**src/rtl/flag_buf_fifo.sv**
```systemverilog
// flag_buf_fifo: first-word-fall-through queue feeding the UART transmitter.
// Define FLAG_BUF_OVERWRITE_EN to make a push into a full queue evict the oldest word.
module flag_buf_fifo #(
  parameter int DATA_W = 8,
  parameter int DEPTH  = 4
) (
  input  logic                     clk,
  input  logic                     reset,
  input  logic                     set_flag,
  input  logic [DATA_W-1:0]        din,
  input  logic                     clr_flag,
  output logic                     flag,
  output logic [DATA_W-1:0]        dout,
  output logic                     full,
  output logic [$clog2(DEPTH):0]   count,
  output logic                     overrun
);

  localparam int PTR_W = $clog2(DEPTH);
  localparam logic [PTR_W:0]   FULL_CNT = (PTR_W+1)'(DEPTH);
  localparam logic [PTR_W:0]   CNT_ONE  = (PTR_W+1)'(1);
  localparam logic [PTR_W-1:0] PTR_ONE  = PTR_W'(1);

  logic [DATA_W-1:0] mem [DEPTH];
  logic [PTR_W-1:0]  wr_ptr;
  logic [PTR_W-1:0]  rd_ptr;
  logic [PTR_W:0]    cnt;
  logic              is_empty;
  logic              is_full;
  logic              do_push;
  logic              do_pop;
  logic              ovr_evt;
  logic              wr_en;
  logic              rd_adv;

  // Strobe semantics: set_flag pushes din on any edge where it is high and there
  // is room (or a pop frees a slot that same edge); clr_flag pops the head on any
  // edge where the queue is non-empty. The producer never waits; refused pushes
  // are reported through overrun instead of back-pressure.
  assign is_empty = (cnt == '0);
  assign is_full  = (cnt == FULL_CNT);
  assign do_pop   = clr_flag & ~is_empty;
  assign do_push  = set_flag & (~is_full | do_pop);
  assign ovr_evt  = set_flag & is_full & ~clr_flag;

`ifdef FLAG_BUF_OVERWRITE_EN
  // Overwrite: evict the head and write the new word in one edge, count unchanged.
  assign wr_en  = do_push | ovr_evt;
  assign rd_adv = do_pop  | ovr_evt;
`else
  assign wr_en  = do_push;
  assign rd_adv = do_pop;
`endif

  always_ff @(posedge clk or negedge reset) begin
    if (!reset) begin
      wr_ptr  <= '0;
      rd_ptr  <= '0;
      cnt     <= '0;
      overrun <= 1'b0;
    end else begin
      if (wr_en)  wr_ptr <= wr_ptr + PTR_ONE;
      if (rd_adv) rd_ptr <= rd_ptr + PTR_ONE;
      if (wr_en && !rd_adv)      cnt <= cnt + CNT_ONE;
      else if (rd_adv && !wr_en) cnt <= cnt - CNT_ONE;
      overrun <= ovr_evt;
    end
  end

  // Storage is never reset; the count alone decides what is valid.
  always_ff @(posedge clk) begin
    if (wr_en) mem[wr_ptr] <= din;
  end

  assign flag  = ~is_empty;
  assign full  = is_full;
  assign count = cnt;
  assign dout  = is_empty ? '0 : mem[rd_ptr];

endmodule

```
**config.mk**
```make
export PLATFORM = ihp-sg13g2
export DESIGN_NAME = flag_buf_fifo
export DESIGN_NICKNAME = d
export VERILOG_FILES = /design/src/rtl/flag_buf_fifo.sv
export SDC_FILE = /design/constraint.sdc
export NUM_CORES = 1
export LEC_CHECK = 0
export BUFFER_PORTS_ARGS = -buffer_cell sg13g2_buf_1
export CORE_MARGIN = 25
export CORE_UTILIZATION = 50
export DETAILED_ROUTE_END_ITERATION = 6
export PLACE_DENSITY = 0.72
export SLEW_MARGIN = 20
export SYNTH_ARGS = -nofsm -noshare
export SYNTH_HDL_FRONTEND = slang
export SYNTH_SLANG_ARGS = --single-unit
```
**constraint.sdc**
```tcl
create_clock -name clk -period 1.5 [get_ports clk]
set_input_delay 0.15 -clock clk [delete_from_list [all_inputs] [get_ports clk]]
set_output_delay 0.15 -clock clk [all_outputs]
set_load 0.02 [all_outputs]
```
* Word level (Yosys, flattened, before mapping)
Memories as Yosys holds them, arrays and structs flattened. Index checks and enable logic that the tools add are counted. W data, S select, Z words.
Storage, ports and cells: input bits 12, memories 1, word-level logic and storage cells 29, output and inout bits 14, RAM bits 32, register bits after elaboration 8
Cells by class: muxes and demuxes 5, bitwise logic cells 8, add/sub/neg operators 4, equality and inequality tests 1, reduce and logical (&&, ||, !) cells 6
Memories:
- mem | words 4, bits a word 8, read ports 1, clocked after Yosys merged registers in 0, wr ports 1, RTL line 24 | logic [DATA_W-1:0] mem [DEPTH];
Operators with widths (number):
- $mux W8 | 1
- $mux W3 | 2
- $add A2 B1 Y2 const B | 2
- $and A1 B1 Y1 | 4
- $add A3 B1 Y3 const B | 1
- $eq A3 B3 Y1 const B | 1
- $logic_not A3 Y1 | 1
- $not A1 Y1 | 3
- $sub A3 B1 Y3 const B | 1
- $logic_and A1 B1 Y1 | 2
- $logic_not A1 Y1 | 2
- $mux W1 | 2
- $reduce_bool A2 Y1 | 1
- $or A1 B1 Y1 | 1

* Depth between registers and ports, before layout
Gate-level depths: netlist of the first run.
depth after elaboration 9, gate-level depth with buffers 6, depth with buffers taken out 4

* Least setup slack after synthesis of the first run
No wires, ideal clock.
path type register to register, start register cnt[0], in the netlist count[0], end memory mem[1][0], path slack 0.530 ns, arrival time 0.848 ns, stages on the path, launching flop included 6, setup time 0.122 ns, period minus slack after synthesis 0.970 ns, buffers on the path 1, path through dfrbpq_1 -> nor2_2 -> a21oi_2 -> nor2b_2 -> buf_8 -> mux2_1
On the way: word-level cells in the longest chain between the ends 7
RTL lines:
- start, declared | RTL line 27 | logic [PTR_W:0] cnt;
- start signal, assigned | RTL line 64 | if (wr_en && !rd_adv) cnt <= cnt + CNT_ONE;
- start signal, assigned | RTL line 65 | else if (rd_adv && !wr_en) cnt <= cnt - CNT_ONE;
- $logic_not A3 Y1 | RTL line 40 | assign is_empty = (cnt == '0);
- $not A1 Y1 | RTL line 42 | assign do_pop = clr_flag & ~is_empty;
- $and A1 B1 Y1 | RTL line 42
- $or A1 B1 Y1 * | RTL line 43 | assign do_push = set_flag & (~is_full | do_pop);
- $and A1 B1 Y1 * | RTL line 43
- $mux W1 * | RTL line 72 | if (wr_en) mem[wr_ptr] <= din;
- $mux W1 (implied by the code) * | RTL line 72
- end, declared | RTL line 24
Mark *: on every way between the ends. The rest lies on a longest branch, timed or not.

* Final worst setup path of the first run
start register rd_ptr[0], end output port dout[5]
On the way: word-level cells in the longest chain between the ends 2
RTL lines:
- start, declared | RTL line 26 | logic [PTR_W-1:0] rd_ptr;
- start signal, assigned | RTL line 63 | if (rd_adv) rd_ptr <= rd_ptr + PTR_ONE;
- $mem_v2 Z4 W8
- $mux W8 | RTL line 78 | assign dout = is_empty ? '0 : mem[rd_ptr];
- end, declared | RTL line 13 | output logic [DATA_W-1:0] dout,
Every way passes these cells.

==> out/qor.txt, run 1 <==
share of synthesized area occupied by flip-flops and latches: 56.13%
number of cell instances on the worst register-to-register path: 4
Critical Path Sink Type: output pin
clock input transition at the sequential cells of the worst setup and hold paths: 0.04 ns
startpoint-to-endpoint class of the critical path: reg -> out
number of endpoints with negative hold slack in the final report: 0
CTS tree: built
final number of max-transition violations: 0
cells after synthesis: 139
maximum number of pins on one net before global-route repair: 9
first-pass GRT wire length: 8.287 mm
fraction of layout cells with a size suffix above 1: 8.824%
crit-path max FO: 6
Slew Limit Headroom: 79.62%
post-cts resize count: 0
router iterations before antenna repair: 4
worst min path class: in -> reg
Final Wtd Congestion: 0.4777
timing-limited maximum frequency: 735.1 MHz
number of primary I/O pins: 26
Worst EP arrival: 1.21 ns
hold-fix buffers at CTS: 0
unrepaired setup endpoints after global routing: false
library cell with the largest summed area after synthesis: sg13g2_dfrbpq_1
Num CTS Buffers: 9
number of standard cells in the final layout excluding fillers: 204
layout overhead on the synthesized area: 13.31%
number of buffers on the longest clock path: 2
CTS root buf: sg13g2_buf_4
global route overflow: 0
number of port buffers: 25
Yosys cell types: 28
top cells by area, synth: sg13g2_dfrbpq_1, sg13g2_mux2_1, sg13g2_mux4_1
Startpoint Class: register
worst-skew pair later-pin latency: 0.23 ns
worst hold path depth: 2
Row Count: 21
synthesized area per cell: 25.11 um^2
violation count after the first detailed-route iteration: 93
setup fix buffers added after clock tree synthesis: 0
clock sinks: 40
effective utilization at floorplan: 52.96%
static leakage power: 185.3 nW
endpoint required time on the critical path: 1.35 ns
crit path setup slack, layout: 0.1397 ns
count of H-tree levels built during CTS: 3
dpl cells: 195
number of antenna violations at the first check in global routing: 0
Tapcell Cnt: 0
largest vdd supply drop: 0.01194 V
# nets final: 218
core region area: 0.006592 mm^2
Total Die Area: 0.01784 mm^2
Total Routed Length: 5.277 mm
worst setup skew after layout: 0.006613 ns
DRC errors left: 0
remaining antenna violation count after routing: 0
Primary FF master, synth: sg13g2_dfrbpq_1
fin crit share: 90.69%
core utilization of the finished layout: 60.01%
die span in y: 133.6 um
Vias/cell: 5.725
average wire length per cell after detail routing: 25.87 um
top-count cell post-synth: sg13g2_dfrbpq_1
ratio of total power to cell area: 1083 mW/mm^2
status: complete, no violations
global-route usage over all layers: 4.423%
number of max-cap violations: 0
post-synthesis cell area: 0.003491 mm^2
setup_tns: 0 ns
count of filler cells inserted in the layout: 338
pre-CTS setup slack: 0.2861 ns
routed vias: 1168
shortest period the worst path allows: 1.360 ns
Inserted Diodes: 0
total of flip-flops plus latches after synthesis: 40
portion of synthesized cell area occupied by the leading cell type: 56.13%
pins over their fanout limit: 0
via count of the first global-routing pass: 1288
list of most frequent post-synthesis cells: sg13g2_dfrbpq_1, sg13g2_mux2_1, sg13g2_nor2b_1, sg13g2_mux4_1
final setup violating endpoints: 0
slew at the pin closest to its max-slew limit: 0.5111 ns
number of warnings reported in the yosys synthesis log: 1
Die X: 133.6 um
estimated wirelength of the detail-placed design: 3.984 mm
## final cells by class
| type | instances | area (um^2) | area share (%) |
|---|---|---|---|
| clock buffer | 9 | 130.6 | 3.303 |
| inverter | 3 | 16.33 | 0.4128 |
| multi-input combinational | 88 | 1377 | 34.82 |
| sequential | 40 | 1960 | 49.54 |
| tie | 32 | 232.2 | 5.872 |
| timing repair buffer | 32 | 239.5 | 6.055 |
## cells by family after synthesis
logic type | count (synthesis) | synth area share, %
DFF | 40 | 56.13
AOI/OAI and AO/OA | 7 | 2.026
buffers and inverters | 10 | 4.210
muxes | 40 | 25.36
other | 1 | 0.2079
and+or+nand+nor | 37 | 10.40
xor gates and xnor gates | 4 | 1.663
## layout by cell type (no fill, tap or decap), types with 3 or more instances in the layout
master / Yosys / layout
sg13g2_nand2_1: 5 / 5
sg13g2_buf_1: 1 / 31
sg13g2_inv_1: 3 / 3
sg13g2_dfrbpq_1: 40 / 40
sg13g2_nor2_1: 5 / 5
sg13g2_nor2b_1: 11 / 11
sg13g2_tiehi: 1 / 32
sg13g2_o21ai_1: 3 / 3
sg13g2_mux2_1: 32 / 32
sg13g2_buf_4: 2 / 10
sg13g2_mux4_1: 8 / 8
sg13g2_nor2b_2: 3 / 3
## stage by stage
stage,hold WS [ns],cell area (um^2),total power [mW]
after floorplan,0.2470,3716,3.526
after global placement,0.3031,3825,3.837
after detailed placement,0.3071,3825,3.885
after CTS,0.1394,3955,4.330
after global routing,0.1357,3955,4.517
final,0.1493,3955,4.283
## per-layer routing
| metal | track usage [%] | wire length [um] |
|---|---|---|
| Metal5 | 0 | 0 |
| Metal4 | 0 | 32 |
| Metal3 | 7.180 | 2389 |
| Metal2 | 10.92 | 2855 |
## power breakdown
| group | total (mW) | switching (mW) | internal [mW] |
|---|---|---|---|
| clock | 0.443 | 0.224 | 0.219 |
| sequential | 2.39 | 0.228 | 2.16 |
| combinational | 1.45 | 0.619 | 0.831 |
## worst paths after layout
path	from	slack, ns	endpoint
worst max-delay path	rd_ptr[0]	0.14	dout[5]
worst min-delay path	din[6]	0.15	mem[0][6]
worst max register to register	count[2]	0.31	mem[0][3]
worst min register to register	mem[0][2]	0.32	mem[0][2]
max in group asynchronous	reset	1.18	overrun
min in group asynchronous	reset	0.29	count[2]
## sequential cells by signal, indices dropped and copies added (netlist names)
register / count
mem: 32
wr_ptr: 2
rd_ptr: 2
count: 3
overrun: 1
## critical path: stages (launching register included)
cell and delay, ns:
sg13g2_dfrbpq_1 0.34, sg13g2_buf_4 0.21, sg13g2_mux4_1 0.24, sg13g2_nor2b_1 0.07, sg13g2_buf_1 0.12
No activity file was read; power rests on OpenSTA's default activity.
==> inputs of run 2 (changes only) <==
--- a/config.mk
+++ b/config.mk
@@ -7,9 +7,9 @@
 export LEC_CHECK = 0
 export BUFFER_PORTS_ARGS = -buffer_cell sg13g2_buf_1
 export CORE_MARGIN = 25
-export CORE_UTILIZATION = 50
+export CORE_UTILIZATION = 61
 export DETAILED_ROUTE_END_ITERATION = 6
-export PLACE_DENSITY = 0.72
+export PLACE_DENSITY = 0.86
 export SLEW_MARGIN = 20
 export SYNTH_ARGS = -nofsm -noshare
 export SYNTH_HDL_FRONTEND = slang
==> run 2 against run 1 <==
Effect of this change:
- final area shrank 0.18%
- sequential share of layout area increased by 0.091 points
- routed wire length is 8.2% higher
- sequential power is essentially flat
- via count increased by 3.6%
- non-clock buffer count shrank 1
- worst hold slack gained 0.012 ns
- worst setup slack better by 0.039 ns
- largest cell class unchanged
==> out/qor.txt, run 2 (synthesis results as in run 1) <==
worst-skew pair later-pin latency: 0.22 ns (was 0.23 ns)
core utilization of the finished layout: 73.41% (was 60.01%)
Startpoint Class: register (unchanged)
Inserted Diodes: 0 (unchanged)
DRC errors left: 0 (unchanged)
global routing Metal3 resource utilization: 7.511% (was 7.180%)
average wire length per cell after detail routing: 28.14 um (was 25.87 um)
first-pass GRT wire length: 9.086 mm (was 8.287 mm)
number of primary I/O pins: 26 (unchanged)
number of buffers on the longest clock path: 2 (unchanged)
# nets final: 217 (was 218)
remaining antenna violation count after routing: 0 (unchanged)
setup_tns: 0 ns (unchanged)
number of max-cap violations: 0 (unchanged)
effective utilization at floorplan: 64.91% (was 52.96%)
worst min path class: in -> reg (unchanged)
number of endpoints with negative hold slack in the final report: 0 (unchanged)
Worst EP arrival: 1.17 ns (was 1.21 ns)
number of port buffers: 25 (unchanged)
final number of max-transition violations: 0 (unchanged)
Final Wtd Congestion: 0.4932 (was 0.4777)
reg2reg setup slack: 0.30 ns (was 0.31 ns)
top library cells by usage in the layout, fill and taps aside: sg13g2_dfrbpq_1, sg13g2_mux2_1, sg13g2_tiehi, sg13g2_buf_1, sg13g2_nor2b_1 (unchanged)
clock input transition at the sequential cells of the worst setup and hold paths: 0.04 ns (about the same)
timing-limited maximum frequency: 756.9 MHz (was 735.1 MHz)
unrepaired setup endpoints after global routing: false (unchanged)
status: complete, no violations (unchanged)
layout overhead on the synthesized area: 13.10% (was 13.31%)
count of H-tree levels built during CTS: 3 (unchanged)
layer with the highest usage after global routing: Metal2 (unchanged)
Metal4 usage in global routing: 0.5003% (was 0%)
ratio of total power to cell area: 1089 mW/mm^2 (was 1083 mW/mm^2)
CTS root buf: sg13g2_buf_4 (unchanged)
Slew Limit Headroom: 79.90% (was 79.62%)
global-route usage over all layers: 5.310% (was 4.423%)
maximum number of pins on one net before global-route repair: 9 (unchanged)
number of cell instances on the worst register-to-register path: 4 (unchanged)
hold-fix buffers at CTS: 0 (unchanged)
fin crit share: 88.08% (was 90.69%)
grt Metal2 use: 14.07% (was 10.92%)
routed vias: 1210 (was 1168)
fraction of layout cells with a size suffix above 1: 8.867% (was 8.824%)
power consumption: 4.301 mW (was 4.283 mW)
endpoint required time on the critical path: 1.35 ns (about the same)
Vias/cell: 5.961 (was 5.725)
static leakage power: 111.6 nW (was 185.3 nW)
largest vdd supply drop: 0.004428 V (was 0.01194 V)
Total Die Area: 0.01579 mm^2 (was 0.01784 mm^2)
crit-path max FO: 8 (was 6)
Row Count: 19 (was 21)
router iterations before antenna repair: 4 (unchanged)
Num CTS Buffers: 9 (unchanged)
global route overflow: 0 (unchanged)
post-cts resize count: 0 (unchanged)
CTS tree: built (unchanged)
capture instance of the worst register-to-register path: mem[0][6] (was mem[0][3])
Die X: 125.7 um (was 133.6 um)
worst setup path endpoint: dout[0] (was dout[5])
Critical Path Sink Type: output pin (unchanged)
register with the most flip-flops: mem (unchanged)
die span in y: 125.7 um (was 133.6 um)
number of antenna violations at the first check in global routing: 0 (unchanged)
Total Routed Length: 5.712 mm (was 5.277 mm)
final setup violating endpoints: 0 (unchanged)
most common library cell in the layout ignoring fill and taps: sg13g2_dfrbpq_1 (unchanged)
start of the worst register-to-register path: count[2] (unchanged)
violation count after the first detailed-route iteration: 63 (was 93)
clock sinks: 40 (unchanged)
slew at the pin closest to its max-slew limit: 0.5040 ns (was 0.5111 ns)
setup fix buffers added after clock tree synthesis: 0 (unchanged)
shortest period the worst path allows: 1.321 ns (was 1.360 ns)
max FFs per register: 32 (unchanged)
startpoint of the lowest-slack hold path: set_flag (was din[6])
worst setup skew after layout: 0.003260 ns (was 0.006613 ns)
startpoint-to-endpoint class of the critical path: reg -> out (unchanged)
pins over their fanout limit: 0 (unchanged)
estimated wirelength of the detail-placed design: 4.342 mm (was 3.984 mm)
via count of the first global-routing pass: 1326 (was 1288)
core region area: 0.005378 mm^2 (was 0.006592 mm^2)
Crit. Startpoint: count[1] (was rd_ptr[0])
Tapcell Cnt: 0 (unchanged)
## run 2: changes by cell type in the layout (fill, tap and decap cells not counted), sizes merged
cell and change:
buf -1
## run 2: worst min-delay path by stage
| stage | slack (ns) | cells after the start | end |
|---|---|---|---|
| after global placement | 0.31 | 1 | wr_ptr[0] |
| final | 0.16 | 3 | wr_ptr[0] |
| after global routing | 0.16 | 2 | mem[1][2] |
| after CTS | 0.16 | 3 | wr_ptr[0] |
| after detailed placement | 0.31 | 1 | mem[0][5] |
| after floorplan | 0.25 | 0 | count[0] |
## run 2: cell type report
type                       count  area (um^2)
clock buffer                   9        130.6
fill                         230         1430
inverter                       3        16.33
multi-input combinational     88         1377
sequential                    40         1960
tie                           32        232.2
timing repair buffer          31        232.2
## run 2: per-stage QoR
| step | hold WS, ns | setup WS, ns | cells | area, um^2 |
|---|---|---|---|---|
| 3_3_place_gp | 0.3076 | 0.3582 | 194 | 3818 |
| 5_1_grt | 0.1568 | 0.02730 | 203 | 3948 |
| 2_1_floorplan | 0.2470 | 0.5304 | 170 | 3716 |
| 3_5_place_dp | 0.3119 | 0.2847 | 194 | 3818 |
| 6_report | 0.1611 | 0.1788 | 203 | 3948 |
| 4_1_cts | 0.1568 | 0.1487 | 203 | 3948 |
## run 2: metal layers
layer	vias to the layer above	wire [um]	part of all wire, %
Metal1	629	-	-
Metal2	554	3161	55
Metal3	27	2344	41
Metal4	0	206	3.6
Metal5	-	0	0
## run 2: worst max-delay path, cell delays in order, from the launching register on
cell and delay [ns]:
sg13g2_dfrbpq_1 0.19, sg13g2_buf_1 0.16, sg13g2_nor3_2 0.23, sg13g2_buf_1 0.19, sg13g2_nor2b_1 0.06, sg13g2_buf_1 0.12
## run 2: power breakdown
group	internal (mW)	switching (mW)	total (mW)
clock network	0.220	0.222	0.442
registers	2.16	0.221	2.38
logic	0.827	0.649	1.48
==> inputs of run 3 (changes only) <==
--- a/config.mk
+++ b/config.mk
@@ -6,10 +6,11 @@
 export NUM_CORES = 1
 export LEC_CHECK = 0
 export BUFFER_PORTS_ARGS = -buffer_cell sg13g2_buf_1
-export CORE_MARGIN = 25
+export CORE_MARGIN = 20
 export CORE_UTILIZATION = 61
 export DETAILED_ROUTE_END_ITERATION = 6
 export PLACE_DENSITY = 0.86
+export SETUP_SLACK_MARGIN = 0.2
 export SLEW_MARGIN = 20
 export SYNTH_ARGS = -nofsm -noshare
 export SYNTH_HDL_FRONTEND = slang
==> run 3 against run 2 <==
Effect of this change:
- routed wire length is 8.0% lower
- clock power hardly changed
- global-route usage is 0.46 points higher
- highest routed layer unchanged
- combinational power hardly changed
- maximum frequency is 8.2% higher
- die area is 15% lower
- largest power group unchanged
- total power hardly changed
==> out/qor.txt, run 3 (synthesis results as in run 1) <==
status: complete, no violations (unchanged)
number of max-cap violations: 0 (unchanged)
pre-CTS setup slack: 0.3239 ns (was 0.2847 ns)
Critical Path Sink Type: output pin (unchanged)
endpoint required time on the critical path: 1.35 ns (about the same)
count of H-tree levels built during CTS: 3 (unchanged)
global route overflow: 0 (unchanged)
slew at the pin closest to its max-slew limit: 0.5027 ns (was 0.5040 ns)
internal power contribution: 3.221 mW (was 3.209 mW)
unrepaired setup endpoints after global routing: false (unchanged)
CTS tree: built (unchanged)
average wire length per cell after detail routing: 25.77 um (was 28.14 um)
most common library cell in the layout ignoring fill and taps: sg13g2_dfrbpq_1 (unchanged)
ratio of total power to cell area: 1085 mW/mm^2 (was 1089 mW/mm^2)
violation count after the first detailed-route iteration: 40 (was 63)
router iterations before antenna repair: 4 (unchanged)
Comb pwr share: 33.7% (was 34.3%)
max FFs per register: 32 (unchanged)
total net switching power: 1.077 mW (was 1.092 mW)
crit-path max cell delay: 0.26 ns (was 0.23 ns)
worst-skew pair later-pin latency: 0.22 ns (about the same)
fraction of power consumed by sequential logic: 56.0% (was 55.4%)
Slowest-stage cell, CP: sg13g2_dfrbpq_2 (was sg13g2_nor3_2)
clock input transition at the sequential cells of the worst setup and hold paths: 0.04 ns (about the same)
number of primary I/O pins: 26 (unchanged)
reg2reg setup slack: 0.30 ns (about the same)
Tapcell Cnt: 0 (unchanged)
die span in y: 115.7 um (was 125.7 um)
global-route usage over all layers: 5.766% (was 5.310%)
clock sinks: 40 (unchanged)
crit path setup slack, layout: 0.2791 ns (was 0.1788 ns)
Vias/cell: 5.789 (was 5.961)
Sw Ratio: 25.06% (was 25.39%)
Final Wtd Congestion: 0.5099 (was 0.4932)
Inserted Diodes: 0 (unchanged)
number of antenna violations at the first check in global routing: 0 (unchanged)
static leakage power: 113.9 nW (was 111.6 nW)
crit-path max FO: 6 (was 8)
number of endpoints with negative hold slack in the final report: 0 (unchanged)
DRC errors left: 0 (unchanged)
Startpoint Class: register (unchanged)
register with the most flip-flops: mem (unchanged)
estimated wirelength of the detail-placed design: 4.076 mm (was 4.342 mm)
startpoint-to-endpoint class of the critical path: reg -> out (unchanged)
Post-Place Cell Area: 0.003812 mm^2 (was 0.003818 mm^2)
timing-limited maximum frequency: 819.1 MHz (was 756.9 MHz)
Total Die Area: 0.01337 mm^2 (was 0.01579 mm^2)
# nets final: 218 (was 217)
maximum number of pins on one net before global-route repair: 9 (unchanged)
number of port buffers: 25 (unchanged)
worst setup skew after layout: 0.006099 ns (was 0.003260 ns)
pins over their fanout limit: 0 (unchanged)
effective utilization at floorplan: 64.50% (was 64.91%)
Total Routed Length: 5.257 mm (was 5.712 mm)
layout overhead on the synthesized area: 13.46% (was 13.10%)
number of buffers on the longest clock path: 2 (unchanged)
Die X: 115.7 um (was 125.7 um)
Num CTS Buffers: 9 (unchanged)
final setup violating endpoints: 0 (unchanged)
CTS root buf: sg13g2_buf_4 (unchanged)
largest vdd supply drop: 0.007076 V (was 0.004428 V)
Worst EP arrival: 1.07 ns (was 1.17 ns)
remaining antenna violation count after routing: 0 (unchanged)
setup_tns: 0 ns (unchanged)
worst min path class: in -> reg (unchanged)
fin crit share: 81.39% (was 88.08%)
routed vias: 1181 (was 1210)
via count of the first global-routing pass: 1295 (was 1326)
core region area: 0.005412 mm^2 (was 0.005378 mm^2)
first-pass GRT wire length: 8.532 mm (was 9.086 mm)
top library cells by usage in the layout, fill and taps aside: sg13g2_dfrbpq_1, sg13g2_mux2_1, sg13g2_tiehi, sg13g2_buf_1, sg13g2_nor2b_1 (unchanged)
Row Count: 19 (unchanged)
fraction of layout cells with a size suffix above 1: 10.29% (was 8.867%)
final number of max-transition violations: 0 (unchanged)
clock group share of total power: 10.3% (about the same)
hold-fix buffers at CTS: 0 (unchanged)
shortest period the worst path allows: 1.221 ns (was 1.321 ns)
sequence of cells on the critical path: buf_4 -> mux4_1 -> nor2b_1 -> buf_1 (was buf_1 -> nor3_2 -> buf_1 -> nor2b_1 -> buf_1)
final std cell area, no fill: 0.003961 mm^2 (was 0.003948 mm^2)
Slew Limit Headroom: 79.95% (was 79.90%)
==> run 3: critical path: cells and delay by family (launching register included) <==
kind	cells	cell delay [ns]
buffers and inverters	2	0.29
DFF	1	0.26
muxes	1	0.24
and+or+nand+nor	1	0.08
==> run 3: final timing paths <==
check / cells past startpoint / start / endpoint
worst max-delay path: 4 / rd_ptr[0] / dout[4]
worst min-delay path: 2 / din[7] / mem[3][7]
worst max register to register: 4 / count[2] / mem[0][6]
worst min register to register: 1 / mem[1][6] / mem[1][6]
max in group asynchronous: 1 / reset / overrun
min in group asynchronous: 1 / reset / wr_ptr[1]
==> run 3: layout make-up <==
class / instances / area [um^2]
repair buffers: 32 / 243.1
clock buffers: 9 / 130.6
flip-flops and latches: 40 / 1961
tie cells: 32 / 232.2
fillers: 235 / 1452
multi-input cells: 88 / 1377
inverters: 3 / 16.33
==> run 3: stage by stage <==
step	hold WS, ns	instances	total power, mW	utilization (%)
6_report	0.1600	204	4.299	73.18
4_1_cts	0.1538	203	4.331	73.01
2_1_floorplan	0.2470	170	3.526	-
3_5_place_dp	0.3093	194	3.872	70.43
5_1_grt	0.1466	204	4.499	73.18
3_3_place_gp	0.3049	194	3.814	70.43
==> run 3: timing repair <==
item	CTS	global route
endpoints found under the setup margin	8	6
setup buffers	0	1
hold endpoints to repair	0	0
gates resized for setup	3	1
pin swaps	0	1
==> run 3: power groups by stage <==
stage                     Sequential [mW]  Combinational, mW  Clock [mW]
after global placement               2.40               1.41           0
final                                2.41               1.45       0.442
after global routing                 2.45               1.56       0.491
after detailed placement             2.43               1.45           0
after floorplan                      2.35               1.18           0
after CTS                            2.41               1.47       0.454
==> run 3: routing by layer <==
layer / wire, um / track usage [%]
Metal2: 2920 / 15.04
Metal4: 68 / 0
Metal3: 2267 / 8.837
Metal5: 0 / 0
